The PDK used here is ASAP7 with modified .lib files: the timing, capacitance and power values were changed, while the .lef, .gds and wire RC files are unchanged. All results below are for the modified .lib, and differ from what the original PDK gives.

[config.mk]
export PLATFORM = asap7
export DESIGN_NAME = fxp_seq_mult
export DESIGN_NICKNAME = d
export VERILOG_FILES = /design/src/rtl/fxp_seq_mult.sv
export SDC_FILE = /design/constraint.sdc
export NUM_CORES = 1
export LEC_CHECK = 0
export BC_NLDM_LIB_FILES = /design/modified/asap7sc7p5t_AO_RVT_FF_nldm_211120.lib /design/modified/asap7sc7p5t_INVBUF_RVT_FF_nldm_220122.lib /design/modified/asap7sc7p5t_OA_RVT_FF_nldm_211120.lib /design/modified/asap7sc7p5t_SIMPLE_RVT_FF_nldm_211120.lib /design/modified/asap7sc7p5t_SEQ_RVT_FF_nldm_220123.lib
export BUFFER_PORTS_ARGS = -buffer_cell BUFx2_ASAP7_75t_R
export CORE_MARGIN = 3
export CORE_UTILIZATION = 35
export CORNER = BC
export CTS_CLUSTER_SIZE = 16
export DETAILED_ROUTE_END_ITERATION = 10
export GPL_ROUTABILITY_DRIVEN = 0
export PLACE_DENSITY_LB_ADDON = 0.1
export SLEW_MARGIN = 40
export SYNTH_ARGS = -nofsm -noshare
export SYNTH_HDL_FRONTEND = slang
export SYNTH_SLANG_ARGS = --single-unit
[constraint.sdc]
# times in ps, capacitances in fF
create_clock -name clk -period 340 [get_ports clk]
set_input_delay 0 -clock clk [delete_from_list [all_inputs] [get_ports clk]]
set_output_delay 0 -clock clk [all_outputs]
set_load 10 [all_outputs]
[src/rtl/fxp_seq_mult.sv]
// fxp_seq_mult: sequential signed fixed-point multiplier (radix-2 shift-add on magnitudes).
// Computes in1 (WI1.WF1) * in2 (WI2.WF2) and formats the product as WIO.WFO with an overflow flag.
// One multiplier bit is consumed per clock; valid/ready handshake on both sides.
//
// Ports:
//   clk        clock, all state changes on the rising edge
//   rst        synchronous active-high reset
//   in_valid   operands valid              in_ready   can accept operands (IDLE only)
//   in1        signed multiplicand         in2        signed multiplier
//   out_valid  out/OVF hold a result       out_ready  consumer accepts the result
//   out        signed product, WIO.WFO     OVF        integer part did not fit in WIO bits
//
// Optional build macro FXP_SEQ_MULT_SAT_EN: when defined, an overflowing result saturates to
// the format extreme instead of keeping the sign bit plus the low integer bits.
module fxp_seq_mult #(
    parameter int unsigned WI1 = 4,
    parameter int unsigned WF1 = 4,
    parameter int unsigned WI2 = 4,
    parameter int unsigned WF2 = 4,
    parameter int unsigned WIO = 6,
    parameter int unsigned WFO = 4
) (
    input  logic                 clk,
    input  logic                 rst,
    input  logic                 in_valid,
    output logic                 in_ready,
    input  logic [WI1+WF1-1:0]   in1,
    input  logic [WI2+WF2-1:0]   in2,
    output logic                 out_valid,
    input  logic                 out_ready,
    output logic [WIO+WFO-1:0]   out,
    output logic                 OVF
);

    localparam int unsigned N1   = WI1 + WF1;
    localparam int unsigned N2   = WI2 + WF2;
    localparam int unsigned WIP  = WI1 + WI2;
    localparam int unsigned WFP  = WF1 + WF2;
    localparam int unsigned WP   = WIP + WFP;
    localparam int unsigned WO   = WIO + WFO;
    localparam int unsigned WL   = WO - 1;
    localparam int unsigned WX   = WP + WO;
    localparam int unsigned CW   = (N2 > 1) ? $clog2(N2) : 1;
    localparam int unsigned SHL  = (WFO >= WFP) ? (WFO - WFP) : 0;
    localparam int unsigned SHR  = (WFP > WFO) ? (WFP - WFO) : 0;
    localparam int unsigned OVSH = WFP + WIO - 1;

    typedef enum logic [1:0] {
        S_IDLE = 2'd0,
        S_BUSY = 2'd1,
        S_DONE = 2'd2
    } state_t;

    state_t               r_state;
    state_t               w_state_next;

    logic [N1-1:0]        r_mcand;
    logic [N2-1:0]        r_mplr;
    logic                 r_sign;
    logic [WP-1:0]        r_acc;
    logic [CW-1:0]        r_cnt;
    logic [WO-1:0]        r_out;
    logic                 r_ovf;
    logic                 r_out_valid;
    logic                 r_in_ready;

    logic                 w_accept;
    logic                 w_step;
    logic                 w_last;
    logic                 w_release;
    logic [N1-1:0]        w_mag1;
    logic [N2-1:0]        w_mag2;
    logic [WP-1:0]        w_addend;
    logic [WP-1:0]        w_acc_next;
    logic [WP-1:0]        w_p;
    logic signed [WX-1:0] w_ext;
    logic signed [WX-1:0] w_hi;
    logic [WL-1:0]        w_low;
    logic                 w_ovf;
    logic [WO-1:0]        w_fmt;

    // State register
    always_ff @(posedge clk) begin
        if (rst) begin
            r_state <= S_IDLE;
        end else begin
            r_state <= w_state_next;
        end
    end

    // Next-state logic
    always_comb begin
        w_state_next = r_state;
        case (r_state)
            S_IDLE:  if (in_valid) w_state_next = S_BUSY;
            S_BUSY:  if (r_cnt == CW'(N2 - 1)) w_state_next = S_DONE;
            S_DONE:  if (out_ready) w_state_next = S_IDLE;
            default: w_state_next = S_IDLE;
        endcase
    end

    // Control strobes decoded from the current state
    always_comb begin
        w_accept  = 1'b0;
        w_step    = 1'b0;
        w_last    = 1'b0;
        w_release = 1'b0;
        case (r_state)
            S_IDLE:  w_accept  = in_valid;
            S_BUSY: begin
                w_step = 1'b1;
                w_last = (r_cnt == CW'(N2 - 1));
            end
            S_DONE:  w_release = out_ready;
            default: ;
        endcase
    end

    // Operand magnitudes; the most negative value maps to 2^(N-1), which fits unsigned
    assign w_mag1 = in1[N1-1] ? (N1'(0) - in1) : in1;
    assign w_mag2 = in2[N2-1] ? (N2'(0) - in2) : in2;

    // One shift-add iteration; on the last one this is the full magnitude product
    assign w_addend   = r_mplr[0] ? (WP'(r_mcand) << r_cnt) : WP'(0);
    assign w_acc_next = r_acc + w_addend;
    assign w_p        = r_sign ? (WP'(0) - w_acc_next) : w_acc_next;
    assign w_ext      = WX'($signed(w_p));

    // Align the binary point (arithmetic right shift truncates toward -inf)
    assign w_low = WL'((w_ext <<< SHL) >>> SHR);

    // Overflow when the bits above the kept integer range are not a pure sign extension
    assign w_hi  = w_ext >>> OVSH;
    assign w_ovf = !((w_hi == '0) || (&w_hi));

    // Result formatting: sign bit always kept, optional saturation on overflow
    always_comb begin
        w_fmt = {w_p[WP-1], w_low};
`ifdef FXP_SEQ_MULT_SAT_EN
        if (w_ovf) begin
            w_fmt = w_p[WP-1] ? {1'b1, {WL{1'b0}}} : {1'b0, {WL{1'b1}}};
        end
`endif
    end

    // Datapath and registered outputs
    always_ff @(posedge clk) begin
        if (rst) begin
            r_mcand     <= '0;
            r_mplr      <= '0;
            r_sign      <= 1'b0;
            r_acc       <= '0;
            r_cnt       <= '0;
            r_out       <= '0;
            r_ovf       <= 1'b0;
            r_out_valid <= 1'b0;
            r_in_ready  <= 1'b1;
        end else begin
            if (w_accept) begin
                r_mcand <= w_mag1;
                r_mplr  <= w_mag2;
                r_sign  <= in1[N1-1] ^ in2[N2-1];
                r_acc   <= '0;
                r_cnt   <= '0;
            end else if (w_step) begin
                r_acc  <= w_acc_next;
                r_mplr <= r_mplr >> 1;
                r_cnt  <= r_cnt + CW'(1);
            end

            if (w_last) begin
                r_out       <= w_fmt;
                r_ovf       <= w_ovf;
                r_out_valid <= 1'b1;
            end else if (w_release) begin
                r_out_valid <= 1'b0;
            end

            r_in_ready <= (w_state_next == S_IDLE);
        end
    end

    assign in_ready  = r_in_ready;
    assign out_valid = r_out_valid;
    assign out       = r_out;
    assign OVF       = r_ovf;

endmodule

[asap7_excerpts/config.mk]
# From asap7/config.mk (excerpt)
# The design's config.mk overrides what is set with ?=.
export DONT_USE_CELLS          = *x1p*_ASAP7* *xp*_ASAP7*
export DONT_USE_CELLS          += SDF* ICG*
export IO_PLACER_H             ?= M4
export IO_PLACER_V             ?= M5
export MIN_ROUTING_LAYER       ?= M2
export MIN_CLK_ROUTING_LAYER   ?= M4
export MAX_ROUTING_LAYER       ?= M7
[asap7_excerpts/tech.lef]
# From asap7/lef/asap7_tech_1x_201209.lef (excerpt)
LAYER M1
  TYPE ROUTING ;
  DIRECTION VERTICAL ;
  PITCH 0.036 ;
  WIDTH 0.018 ;
END M1
LAYER M2
  TYPE ROUTING ;
  DIRECTION HORIZONTAL ;
  WIDTH 0.018 ;
  PITCH 0.045 0.036 ;
END M2
LAYER M3
  TYPE ROUTING ;
  DIRECTION VERTICAL ;
  PITCH 0.036 ;
  WIDTH 0.018 ;
END M3
LAYER M4
  TYPE ROUTING ;
  DIRECTION HORIZONTAL ;
  PITCH 0.048 ;
  WIDTH 0.024 ;
END M4
LAYER M5
  TYPE ROUTING ;
  DIRECTION VERTICAL ;
  PITCH 0.048 ;
  WIDTH 0.024 ;
END M5
LAYER M6
  TYPE ROUTING ;
  DIRECTION HORIZONTAL ;
  PITCH 0.064 ;
  WIDTH 0.032 ;
END M6
LAYER M7
  TYPE ROUTING ;
  DIRECTION VERTICAL ;
  PITCH 0.064 ;
  WIDTH 0.032 ;
  TYPE ROUTING ;
  DIRECTION VERTICAL ;
END M7
# From asap7/lef/asap7sc7p5t_28_R_1x_220121a.lef (excerpt)
SITE asap7sc7p5t
  CLASS CORE ;
  SIZE 0.054 BY 0.270 ;
END asap7sc7p5t
[asap7_excerpts/setRC.tcl]
# From asap7/setRC.tcl (excerpt)
# kohm/um and fF/um, for estimates until the routed wires are extracted.
set_layer_rc -layer M2 -resistance 4.62311E-02 -capacitance 1.84542E-01
set_layer_rc -layer M3 -resistance 3.63251E-02 -capacitance 1.53955E-01
set_layer_rc -layer M4 -resistance 2.03083E-02 -capacitance 1.89434E-01
set_layer_rc -layer M5 -resistance 1.93005E-02 -capacitance 1.71593E-01
set_layer_rc -layer M6 -resistance 1.18619E-02 -capacitance 1.76146E-01
set_layer_rc -layer M7 -resistance 1.25311E-02 -capacitance 1.47030E-01
set_wire_rc -signal -resistance 3.23151E-02 -capacitance 1.73323E-01
set_wire_rc -clock -resistance 5.13971E-02 -capacitance 1.44549E-01
[asap7_excerpts/modified/cells.lib]
/* modified .lib: these are not the original PDK's values */
/* Excerpt of the modified library that the flow read. It holds, for a selection of cell families,
   the type with the most instances after synthesis. Some cells of the worst setup path after layout
   are included. Delay tables are given for some arcs of that path, cut to the rows and columns near
   its slews and loads. Where several tables fit an arc's edges, the slowest sets its delay; tables
   that set no delay on this path are left out. The other tables are samples, cut to their first
   index points. Units and nominal conditions, the same in each file, are given once. Everything
   else is left out. */
/* /design/modified/asap7sc7p5t_AO_RVT_FF_nldm_211120.lib (modified) */
library (asap7sc7p5t_AO_RVT_FF_nldm_211120) {
  delay_model : table_lookup;
  capacitive_load_unit (1,ff);
  leakage_power_unit : "1pW";
  time_unit : "1ps";
  voltage_unit : "1V";
  nom_voltage : 0.77;
  lu_table_template (delay_template_7x7_x1) {
    variable_1 : input_net_transition;
    variable_2 : total_output_net_capacitance;
  }
  cell (AO21x1_ASAP7_75t_R) {
    area : 0.08748;
    leakage_power () {
      value : 81.1949;
    }
    pin (Y) {
      direction : output;
      function : "(A1 * A2) + (B)";
    }
    pin (A1) {
      direction : input;
      capacitance : 0.620008;
      rise_capacitance : 0.620008;
      fall_capacitance : 0.611597;
    }
    pin (A2) {
      direction : input;
      capacitance : 0.634173;
      rise_capacitance : 0.634173;
      fall_capacitance : 0.634001;
    }
    pin (B) {
      direction : input;
      capacitance : 0.634463;
      rise_capacitance : 0.626818;
      fall_capacitance : 0.634463;
    }
  }
  cell (AO32x2_ASAP7_75t_R) {
    area : 0.13122;
    pin (Y) {
      direction : output;
      function : "(A1 * A2 * A3) + (B1 * B2)";
      timing () {
        related_pin : "A2";
        timing_sense : positive_unate;
        timing_type : combinational;
        when : "(A1 * A3 * B1 * !B2)";
        cell_rise (delay_template_7x7_x1) {
          index_1 ("5, 10");
          index_2 ("2.88, 5.76");
          values ( \
            "16.2932, 19.6568", \
            "17.012, 20.3904" \
          );
        }
      }
    }
    pin (A1) {
      direction : input;
      capacitance : 0.561922;
      rise_capacitance : 0.557314;
      fall_capacitance : 0.561922;
    }
    pin (A2) {
      direction : input;
      capacitance : 0.469544;
      rise_capacitance : 0.469544;
      fall_capacitance : 0.466521;
    }
    pin (A3) {
      direction : input;
      capacitance : 0.517215;
      rise_capacitance : 0.517215;
      fall_capacitance : 0.513595;
    }
    pin (B1) {
      direction : input;
      capacitance : 0.487359;
      rise_capacitance : 0.487359;
      fall_capacitance : 0.487201;
    }
    pin (B2) {
      direction : input;
      capacitance : 0.443631;
      rise_capacitance : 0.443631;
      fall_capacitance : 0.438858;
    }
  }
}
/* /design/modified/asap7sc7p5t_INVBUF_RVT_FF_nldm_220122.lib (modified) */
library (asap7sc7p5t_INVBUF_RVT_FF_nldm_211120) {
  lu_table_template (delay_template_7x7_x1) {
    variable_1 : input_net_transition;
    variable_2 : total_output_net_capacitance;
  }
  cell (BUFx2_ASAP7_75t_R) {
    area : 0.0729;
    leakage_power () {
      value : 99.1556;
    }
    pin (Y) {
      direction : output;
      function : "A";
      timing () {
        related_pin : "A";
        timing_sense : positive_unate;
        timing_type : combinational;
        cell_rise (delay_template_7x7_x1) {
          index_1 ("5, 10, 20");
          index_2 ("1.44, 2.88, 5.76");
          values ( \
            "10.908, 12.8739, 16.3599", \
            "12.2188, 14.1796, 17.6677", \
            "14.5415, 16.4902, 19.9694" \
          );
        }
      }
    }
    pin (A) {
      direction : input;
      capacitance : 0.698221;
      rise_capacitance : 0.698221;
      fall_capacitance : 0.697814;
    }
  }
  cell (INVx1_ASAP7_75t_R) {
    area : 0.04374;
    leakage_power () {
      value : 67.8417;
    }
    pin (Y) {
      direction : output;
      function : "!A";
      timing () {
        related_pin : "A";
        timing_sense : negative_unate;
        timing_type : combinational;
        cell_rise (delay_template_7x7_x1) {
          index_1 ("10, 20, 40");
          index_2 ("5.76, 11.52");
          values ( \
            "17.9671, 31.3899", \
            "21.0733, 34.4534", \
            "27.2417, 40.8338" \
          );
        }
      }
    }
    pin (A) {
      direction : input;
      capacitance : 0.793111;
      rise_capacitance : 0.793066;
      fall_capacitance : 0.793111;
    }
  }
}
/* /design/modified/asap7sc7p5t_OA_RVT_FF_nldm_211120.lib (modified) */
library (asap7sc7p5t_OA_RVT_FF_nldm_211120) {
  lu_table_template (delay_template_7x7_x1) {
    variable_1 : input_net_transition;
    variable_2 : total_output_net_capacitance;
  }
  power_lut_template (power_template_7x7_x1) {
    variable_1 : input_transition_time;
    variable_2 : total_output_net_capacitance;
  }
  cell (OA211x2_ASAP7_75t_R) {
    area : 0.11664;
    leakage_power () {
      value : 202.161;
    }
    pin (Y) {
      direction : output;
      function : "(A1 * B * C) + (A2 * B * C)";
      timing () {
        related_pin : "A1";
        timing_sense : positive_unate;
        timing_type : combinational;
        cell_rise (delay_template_7x7_x1) {
          index_1 ("5, 10, 20");
          index_2 ("1.44, 2.88, 5.76");
          values ( \
            "10.841, 12.4564, 15.1243", \
            "11.6361, 13.1978, 15.8785", \
            "13.1668, 14.7664, 17.4371" \
          );
        }
      }
      internal_power () {
        related_pin : "C";
        when : "(!A1 * A2 * B)";
        rise_power (power_template_7x7_x1) {
          index_1 ("5, 10, 20");
          index_2 ("1.44, 2.88");
          values ( \
            "0.321688, 0.330098", \
            "0.318705, 0.32683", \
            "0.315003, 0.321867" \
          );
        }
      }
    }
    pin (A1) {
      direction : input;
      capacitance : 0.681869;
      rise_capacitance : 0.676165;
      fall_capacitance : 0.681869;
    }
    pin (A2) {
      direction : input;
      capacitance : 0.718728;
      rise_capacitance : 0.718284;
      fall_capacitance : 0.718728;
    }
    pin (B) {
      direction : input;
      capacitance : 0.550641;
      rise_capacitance : 0.550641;
      fall_capacitance : 0.542167;
    }
    pin (C) {
      direction : input;
      capacitance : 0.563549;
      rise_capacitance : 0.563549;
      fall_capacitance : 0.553319;
    }
  }
}
/* /design/modified/asap7sc7p5t_SIMPLE_RVT_FF_nldm_211120.lib (modified) */
library (asap7sc7p5t_SIMPLE_RVT_FF_nldm_250407) {
  lu_table_template (delay_template_7x7) {
    variable_1 : input_net_transition;
    variable_2 : total_output_net_capacitance;
  }
  power_lut_template (power_template_7x7) {
    variable_1 : input_transition_time;
    variable_2 : total_output_net_capacitance;
  }
  cell (AND2x2_ASAP7_75t_R) {
    area : 0.08748;
    cell_leakage_power : 123.376;
    leakage_power () {
      value : 123.376;
    }
    pin (Y) {
      direction : output;
      function : "(A * B)";
      timing () {
        related_pin : "A";
        timing_sense : positive_unate;
        timing_type : combinational;
        cell_fall (delay_template_7x7) {
          index_1 ("5, 10");
          index_2 ("1.44, 2.88, 5.76");
          values ( \
            "12.1269, 13.977, 17.1218", \
            "13.5216, 15.3718, 18.5204" \
          );
        }
      }
    }
    pin (A) {
      direction : input;
      capacitance : 0.554216;
      rise_capacitance : 0.554216;
      fall_capacitance : 0.543151;
    }
    pin (B) {
      direction : input;
      capacitance : 0.565471;
      rise_capacitance : 0.564616;
      fall_capacitance : 0.565471;
    }
  }
  cell (MAJx2_ASAP7_75t_R) {
    area : 0.13122;
    cell_leakage_power : 221.08;
    leakage_power () {
      value : 221.08;
    }
    pin (Y) {
      direction : output;
      function : "(A * B) + (A * C) + (B * C)";
      timing () {
        related_pin : "A";
        timing_sense : positive_unate;
        timing_type : combinational;
        cell_rise (delay_template_7x7) {
          index_1 ("5, 10, 20");
          index_2 ("1.44, 2.88, 5.76");
          values ( \
            "10.5499, 12.1821, 14.9743", \
            "11.4668, 13.0964, 15.8819", \
            "13.2805, 14.9054, 17.6843" \
          );
        }
      }
    }
    pin (A) {
      direction : input;
      capacitance : 0.726098;
      rise_capacitance : 0.726098;
      fall_capacitance : 0.725761;
    }
    pin (B) {
      direction : input;
      capacitance : 1.37577;
      rise_capacitance : 1.36362;
      fall_capacitance : 1.37577;
    }
    pin (C) {
      direction : input;
      capacitance : 1.18477;
      rise_capacitance : 1.18196;
      fall_capacitance : 1.18477;
    }
  }
  cell (NAND2x1_ASAP7_75t_R) {
    area : 0.08748;
    cell_leakage_power : 82.5158;
    leakage_power () {
      value : 82.5158;
    }
    pin (Y) {
      direction : output;
      function : "(!A) + (!B)";
      timing () {
        related_pin : "A";
        timing_sense : negative_unate;
        timing_type : combinational;
        cell_rise (delay_template_7x7) {
          index_1 ("5, 10, 20");
          index_2 ("0.72, 1.44");
          values ( \
            "4.96316, 6.24461", \
            "6.01215, 7.30125", \
            "7.86835, 9.40218" \
          );
        }
      }
    }
    pin (A) {
      direction : input;
      capacitance : 1.07898;
      rise_capacitance : 1.07898;
      fall_capacitance : 1.04531;
    }
    pin (B) {
      direction : input;
      capacitance : 1.08055;
      rise_capacitance : 1.07894;
      fall_capacitance : 1.08055;
    }
  }
  cell (NOR2x1_ASAP7_75t_R) {
    area : 0.08748;
    cell_leakage_power : 98.6267;
    leakage_power () {
      value : 98.6267;
    }
    pin (Y) {
      direction : output;
      function : "(!A * !B)";
      timing () {
        related_pin : "A";
        timing_sense : negative_unate;
        timing_type : combinational;
        cell_rise (delay_template_7x7) {
          index_1 ("5, 10");
          index_2 ("0.72, 1.44, 2.88");
          values ( \
            "3.77544, 4.82658, 6.88248", \
            "4.45359, 5.53828, 7.60447" \
          );
        }
      }
    }
    pin (A) {
      direction : input;
      capacitance : 1.29643;
      rise_capacitance : 1.25277;
      fall_capacitance : 1.29643;
    }
    pin (B) {
      direction : input;
      capacitance : 1.31399;
      rise_capacitance : 1.31399;
      fall_capacitance : 1.31165;
    }
  }
  cell (OR3x1_ASAP7_75t_R) {
    area : 0.08748;
    cell_leakage_power : 156.534;
    leakage_power () {
      value : 156.534;
    }
    pin (Y) {
      direction : output;
      function : "(A) + (B) + (C)";
      timing () {
        related_pin : "B";
        timing_sense : positive_unate;
        timing_type : combinational;
        cell_fall (delay_template_7x7) {
          index_1 ("20, 40, 80");
          index_2 ("0.72, 1.44, 2.88");
          values ( \
            "12.8106, 14.2674, 16.6968", \
            "14.8129, 16.3176, 18.8266", \
            "17.9248, 19.5031, 22.0656" \
          );
        }
      }
    }
    pin (A) {
      direction : input;
      capacitance : 0.575252;
      rise_capacitance : 0.575252;
      fall_capacitance : 0.574171;
    }
    pin (B) {
      direction : input;
      capacitance : 0.539605;
      rise_capacitance : 0.529285;
      fall_capacitance : 0.539605;
    }
    pin (C) {
      direction : input;
      capacitance : 0.568716;
      rise_capacitance : 0.557183;
      fall_capacitance : 0.568716;
    }
  }
  cell (XNOR2x1_ASAP7_75t_R) {
    area : 0.17496;
    pin (Y) {
      direction : output;
      function : "(A * B) + (!A * !B)";
      timing () {
        related_pin : "A";
        timing_sense : positive_unate;
        timing_type : combinational;
        when : "B";
        cell_rise (delay_template_7x7) {
          index_1 ("10, 20");
          index_2 ("0.72, 1.44");
          values ( \
            "10.1759, 11.1079", \
            "11.902, 12.8361" \
          );
        }
      }
    }
    pin (A) {
      direction : input;
      capacitance : 1.46266;
      rise_capacitance : 1.42382;
      fall_capacitance : 1.46266;
    }
    pin (B) {
      direction : input;
      capacitance : 1.47834;
      rise_capacitance : 1.46591;
      fall_capacitance : 1.47834;
    }
  }
  cell (XNOR2x2_ASAP7_75t_R) {
    area : 0.16038;
    cell_leakage_power : 302.555;
    leakage_power () {
      value : 302.555;
    }
    pin (Y) {
      direction : output;
      function : "(A * B) + (!A * !B)";
      internal_power () {
        related_pin : "B";
        rise_power (power_template_7x7) {
          index_1 ("5, 10, 20");
          index_2 ("1.44, 2.88");
          values ( \
            "1.99877, 2.03031", \
            "1.97967, 2.00933", \
            "1.9681, 1.99834" \
          );
        }
      }
    }
    pin (A) {
      direction : input;
      capacitance : 0.941549;
      rise_capacitance : 0.935972;
      fall_capacitance : 0.941549;
    }
    pin (B) {
      direction : input;
      capacitance : 0.882476;
      rise_capacitance : 0.882476;
      fall_capacitance : 0.798849;
    }
  }
}
/* /design/modified/asap7sc7p5t_SEQ_RVT_FF_nldm_220123.lib (modified) */
library (asap7sc7p5t_SEQ_RVT_FF_nldm_220123) {
  lu_table_template (delay_template_7x7) {
    variable_1 : input_net_transition;
    variable_2 : total_output_net_capacitance;
  }
  power_lut_template (passive_power_template_7x1) {
    variable_1 : input_transition_time;
  }
  cell (DFFHQNx1_ASAP7_75t_R) {
    area : 0.2916;
    leakage_power () {
      value : 170.289;
    }
    pin (QN) {
      direction : output;
      function : "IQN";
      timing () {
        related_pin : "CLK";
        timing_sense : non_unate;
        timing_type : rising_edge;
        cell_fall (delay_template_7x7) {
          index_1 ("10, 20, 40");
          index_2 ("5.76, 11.52");
          values ( \
            "45.2, 58.0437", \
            "47.5601, 60.4302", \
            "50.9703, 63.8313" \
          );
        }
      }
    }
    pin (CLK) {
      direction : input;
      capacitance : 0.647292;
      rise_capacitance : 0.641637;
      fall_capacitance : 0.647292;
      internal_power () {
        when : "(!D * !QN)";
        fall_power (passive_power_template_7x1) {
          index_1 ("5, 10");
          values ( \
            "0.729938, 0.724046" \
          );
        }
      }
    }
    pin (D) {
      direction : input;
      capacitance : 0.770474;
      rise_capacitance : 0.770474;
      fall_capacitance : 0.767877;
    }
    ff (IQN,IQNN) {
      clocked_on : "CLK";
      next_state : "!D";
    }
  }
}
Results with the modified .lib:
; Cells and area after synthesis, for the excerpt's cell types
[synth_cells_by_type]
columns = cell_type, count, total_area_um2
row1 = INVx1, 54, 2.362
row2 = DFFHQNx1, 51, 14.872
row3 = OA211x2, 42, 4.899
row4 = NAND2x1, 39, 3.412
row5 = XNOR2x2, 37, 5.934
row6 = AND2x2, 35, 3.062
row7 = OR3x1, 35, 3.062
row8 = AO21x1, 33, 2.887
row9 = NOR2x1, 22, 1.925
row10 = BUFx2, 18, 1.312
row11 = MAJx2, 3, 0.394
row12 = XNOR2x1, 1, 0.175
row13 = AO32x2, 1, 0.131
row14 = other types (36), 186, 22.934
row15 = all cells, 557, 67.360

; Cell delays on the worst setup path of the routed design
; Loads are pin plus wire capacitance. Wire resistance can move a delay away from a plain table lookup.
[layout_path_start]
path_type = reg2reg
launch_clk_at_ps = 41.5
[layout_arcs]
columns = cell_type, pins, edges, input_wire_delay_ps, input_transition_ps, load_fF, arc_delay_ps, t_out_ps
row1 = DFFHQNx1, CLK -> QN, rise -> fall, 0.0, 22.7, 6.72, 49.9, 91.3
row2 = INVx1, A -> Y, fall -> rise, 0.4, 38.6, 10.22, 36.7, 128.4
row3 = AOI211x1, A2 -> Y, rise -> fall, 0.8, 60.7, 4.07, 28.2, 157.4
row4 = OR3x1, B -> Y, fall -> fall, 0.4, 37.9, 1.39, 15.9, 173.7
row5 = AND2x2, A -> Y, fall -> fall, 0.1, 7.3, 1.53, 12.8, 186.6
row6 = XNOR2x2, B -> Y, fall -> rise, 0.1, 6.1, 2.94, 14.9, 201.6
row7 = AO32x2, A2 -> Y, rise -> rise, 0.1, 8.8, 5.13, 19.1, 220.8
row8 = XNOR2x1, A -> Y, rise -> rise, 0.7, 16.1, 1.18, 11.8, 233.3
row9 = AND5x2, A -> Y, rise -> rise, 0.1, 9.5, 3.98, 22.3, 255.7
row10 = AND5x2, D -> Y, rise -> rise, 0.3, 16.1, 3.18, 27.5, 283.4
row11 = AND4x1, B -> Y, rise -> rise, 0.2, 14.0, 1.66, 21.0, 304.6
row12 = AND5x1, E -> Y, rise -> rise, 0.1, 13.3, 0.60, 24.6, 329.3
row13 = OR3x2, B -> Y, rise -> rise, 0.0, 10.3, 0.82, 7.2, 336.6
[layout_capture]
t_arrival_ps = 336.6
required_ps = 376.9
setup_slack_ps = 40.3

Results with the modified .lib:
==> flow_summary.ini <==
[final_layout]
final_instance_count_excl_fillers = 737
area.growth.synth_to_final_pct = 13.87
fraction_of_layout_instances_using_a_drive_strength_above_1 = 0.4819
final_net_count = 656
final-seq-area_um2 = 14.87
post_layout_utilization_of_the_core = 0.4110
multiInputGateArea_um2 = 47.59
num-fill-cells = 957
insertedDiodeCount = 0

[timing]
finClkSkew_ps = 3.840
max_slew.worst_pin.slew_ps = 103.3
setup_slack_ps = 40.28
max_freq_ghz = 3.336
finalMaxSlewViolations = 0
layout_min_cycle_time_ps = 299.7
finalSetupViolCount = 0
layout_worst_path_cycle_share = 0.8815
grt_setup_unrepaired = false
finalHoldViolations = 0
max_transition_margin = 0.6772
timing.setup.tns_ps = 0

[worst_setup_path]
path_max_fanout = 11
crit_path_start_kind = flip-flop
timing.rr.end = out[9]$_SDFFE_PP0P_
timing.critical_path.mode_cell = AND5x2
rrSetupSlack_ps = 40
worstPathRequired_ps = 377
worst_r2r_path_depth = 12
path_buf_inv = 1
crit_path_end_kind = flip-flop
critical-path-top-delay-family = simple AND/OR/NAND/NOR gates
critical_path.slowest_cell = DFFHQNx1
cp_cell_sequence = INVx1 -> AOI211x1 -> OR3x1 -> AND2x2 -> XNOR2x2 -> AO32x2 -> XNOR2x1 -> AND5x2 -> AND5x2 -> AND4x1 -> AND5x1 -> OR3x2
regToRegStartpoint = r_cnt[1]$_SDFFE_PP0P_
critPathArrivalTime_ps = 337
setup.worst_path.class = reg -> reg
max_stage_delay_on_crit_path_ps = 50

[logic_synthesis]
synth_xor_xnor_area_share = 0.1028
main_combinational_cell_family_by_area_after_synthesis = compound AO/OA/AOI/OAI gates
area_fraction_in_and_or_nand_and_nor_cells_after_synthesis = 0.2866
ys_ff_latch = 51
synthCells = 557
synth_top_cells_by_count = INVx1, DFFHQNx1, OA211x2
synth.top_cells.by_area = DFFHQNx1, XNOR2x2, OA211x2, NAND2x1, OA21x2
sequential_to_total_area_share_from_yosys_stat = 0.2208
synth_compound_area_frac = 0.3113
dominantRegCellSynth = DFFHQNx1
mappedNetlistNets = 577
async_reset_ff_frac = 0
yosys.area.top_type = DFFHQNx1
synthAdderAreaFrac = 0.005844
synthesized_area_per_cell_um2 = 0.1209
synth.lib_cells_used.distinct = 49
synth_most_common_cell = INVx1
mappedNetlistArea_um2 = 67.36
synth_top_area_frac = 0.2208
yosys_warnings = 1

[grt]
first_global_vias = 4866
grt_pass1_wl_um = 2439
track_usage = 0.04738
pin_count_of_the_biggest_net_entering_global_routing = 24
grt-ovfl-total = 0

[clock_network]
ctsResizeCount = 0
numCtsBuffers = 5
cts.path.max_buffers = 2
tritoncts_clock_tree = built
cts.clk_slew.worst_paths_ps = 25
cts-root-buf = BUFx4
cts.repair_timing.setup_buffer_count = 0
insertion_delay_ps = 42
clock_tree.htree_level_count = 2
clkSinkCount = 51

[placement]
placedCellCount = 667
place_worst_setup_slack_ps = 39.14
port_buffers = 32
dp.final_hpwl_um = 1175

[hold_path]
hold_class = in -> reg
hold_path_startpoint = rst
worst_hold_path.endpoint = out[9]$_SDFFE_PP0P_
holdPathStages = 6

[die]
floorplan.initialDensity = 0.3609
ioPinCount = 33
fp.dieH_um = 19.87
die_x_um = 19.87
design.die.area_um2 = 394.9
std_cell_rows = 50
design.core.area_um2 = 186.6

[detailed_routing]
ant_nets = 0
vias_per_cell = 7.099
detail_route.iter0.violations = 132
drt_pre_antenna_iters = 4
route.m4.wl_um = 112
m2Wirelength_um = 613
avgRoutedWirePerCell_um = 2.100
drc = 0
dr_wl_m3_um = 793
routed_wirelength_um = 1548
vias = 5232

[power]
total_leakage_power_nw = 79.77
power-per-cell-area_mw_per_mm2 = 9498
irDropWorstVdd_mv = 3.244

[status]
outcome = complete, no violations

[run]
drv.max_cap_violation_count = 0
[worst max-delay path by stage]
stage	slack, ps	cells past startpoint	end	from
4_1_cts	41	12	out[9]$_SDFFE_PP0P_	r_cnt[1]$_SDFFE_PP0P_
6_report	40	12	out[9]$_SDFFE_PP0P_	r_cnt[1]$_SDFFE_PP0P_
2_1_floorplan	70	12	out[9]$_SDFFE_PP0P_	r_cnt[0]$_SDFFE_PP0P_
3_5_place_dp	39	12	out[9]$_SDFFE_PP0P_	r_cnt[1]$_SDFFE_PP0P_
5_1_grt	28	12	out[9]$_SDFFE_PP0P_	r_cnt[1]$_SDFFE_PP0P_
3_3_place_gp	43	12	out[9]$_SDFFE_PP0P_	r_cnt[1]$_SDFFE_PP0P_
[report_power, final]
part           switching (W)  internal (W)
registers          0.0000153      0.000240
logic               0.000107      0.000152
clock network       0.000101      0.000113
[placed cells by master (no fill, tap or decap), types with 4 or more instances in the layout]
master     n
AND2x2    35
INVx1     54
AO211x2    7
OR3x1     35
AO21x1    33
XOR2x2     4
NAND2x1   39
XNOR2x2   37
AND4x1    11
AND3x1    25
BUFx2     94
OA211x2   42
OA21x2    33
DFFHQNx1  51
NOR3x1     4
OR2x2     16
BUFx4      5
OAI21x1   10
NOR2x1    22
AOI211x1   5
AOI21x1    9
OR4x1      7
AO221x1   10
[metal layers]
metal / part of all wire / vias to the layer above / GRT usage
M4: 0.072 / 25 / 0.01728
M7: 0 / - / 0
M1: - / 2150 / -
M3: 0.51 / 226 / 0.1016
M6: 0 / 0 / 0
M5: 0.017 / 0 / 0.008743
M2: 0.40 / 2831 / 0.09996
[cell type report]
cell class	count	area share
Timing Repair Buffer	98	0.09466
Clock buffer	7	0.01540
Clock inverter	1	0.004562
Inverter	57	0.03307
Sequential cell	51	0.1939
Tap cell	100	0.03802
Multi-Input combinational cell	423	0.6204
[through the flow]
| step | total power, W | hold WS [ps] | instance area, µm² |
|---|---|---|---|
| 6_report | 0.0007285 | 0.8809 | 76.71 |
| 5_1_grt | 0.0007501 | 0.9757 | 76.71 |
| 3_3_place_gp | 0.0005036 | 13.98 | 70.65 |
| 4_1_cts | 0.0007341 | 0.1749 | 76.71 |
| 2_1_floorplan | 0.0004809 | 3.431 | 67.36 |
| 3_5_place_dp | 0.0005041 | 14.14 | 70.65 |
[repair_timing]
item                                   CTS  global route
hold buffers                            62             0
endpoints found under the hold margin   21             0
setup endpoints to repair                0             0
[tightest hold or removal path, stage by stage]
cell and delay [ps]:
BUFx2 9, BUFx2 10, BUFx2 14, OR3x1 8, AOI211x1 4, OR3x2 12
[sequential cells by signal, summed over array words and instances (netlist names)]
name       cells
OVF            1
in_ready       1
out           10
out_valid      1
r_acc         16
r_cnt          3
r_mcand        8
r_mplr         8
r_sign         1
r_state        2
[cells by family after synthesis]
| logic type | count (synthesis) |
|---|---|
| and+or+nand+nor | 205 |
| AOI/OAI and AO/OA | 172 |
| buffers and inverters | 83 |
| DFF | 51 |
| xor gates and xnor gates | 43 |
| adders and majority gates | 3 |
Note: power is estimated with default switching activity, not from simulation.
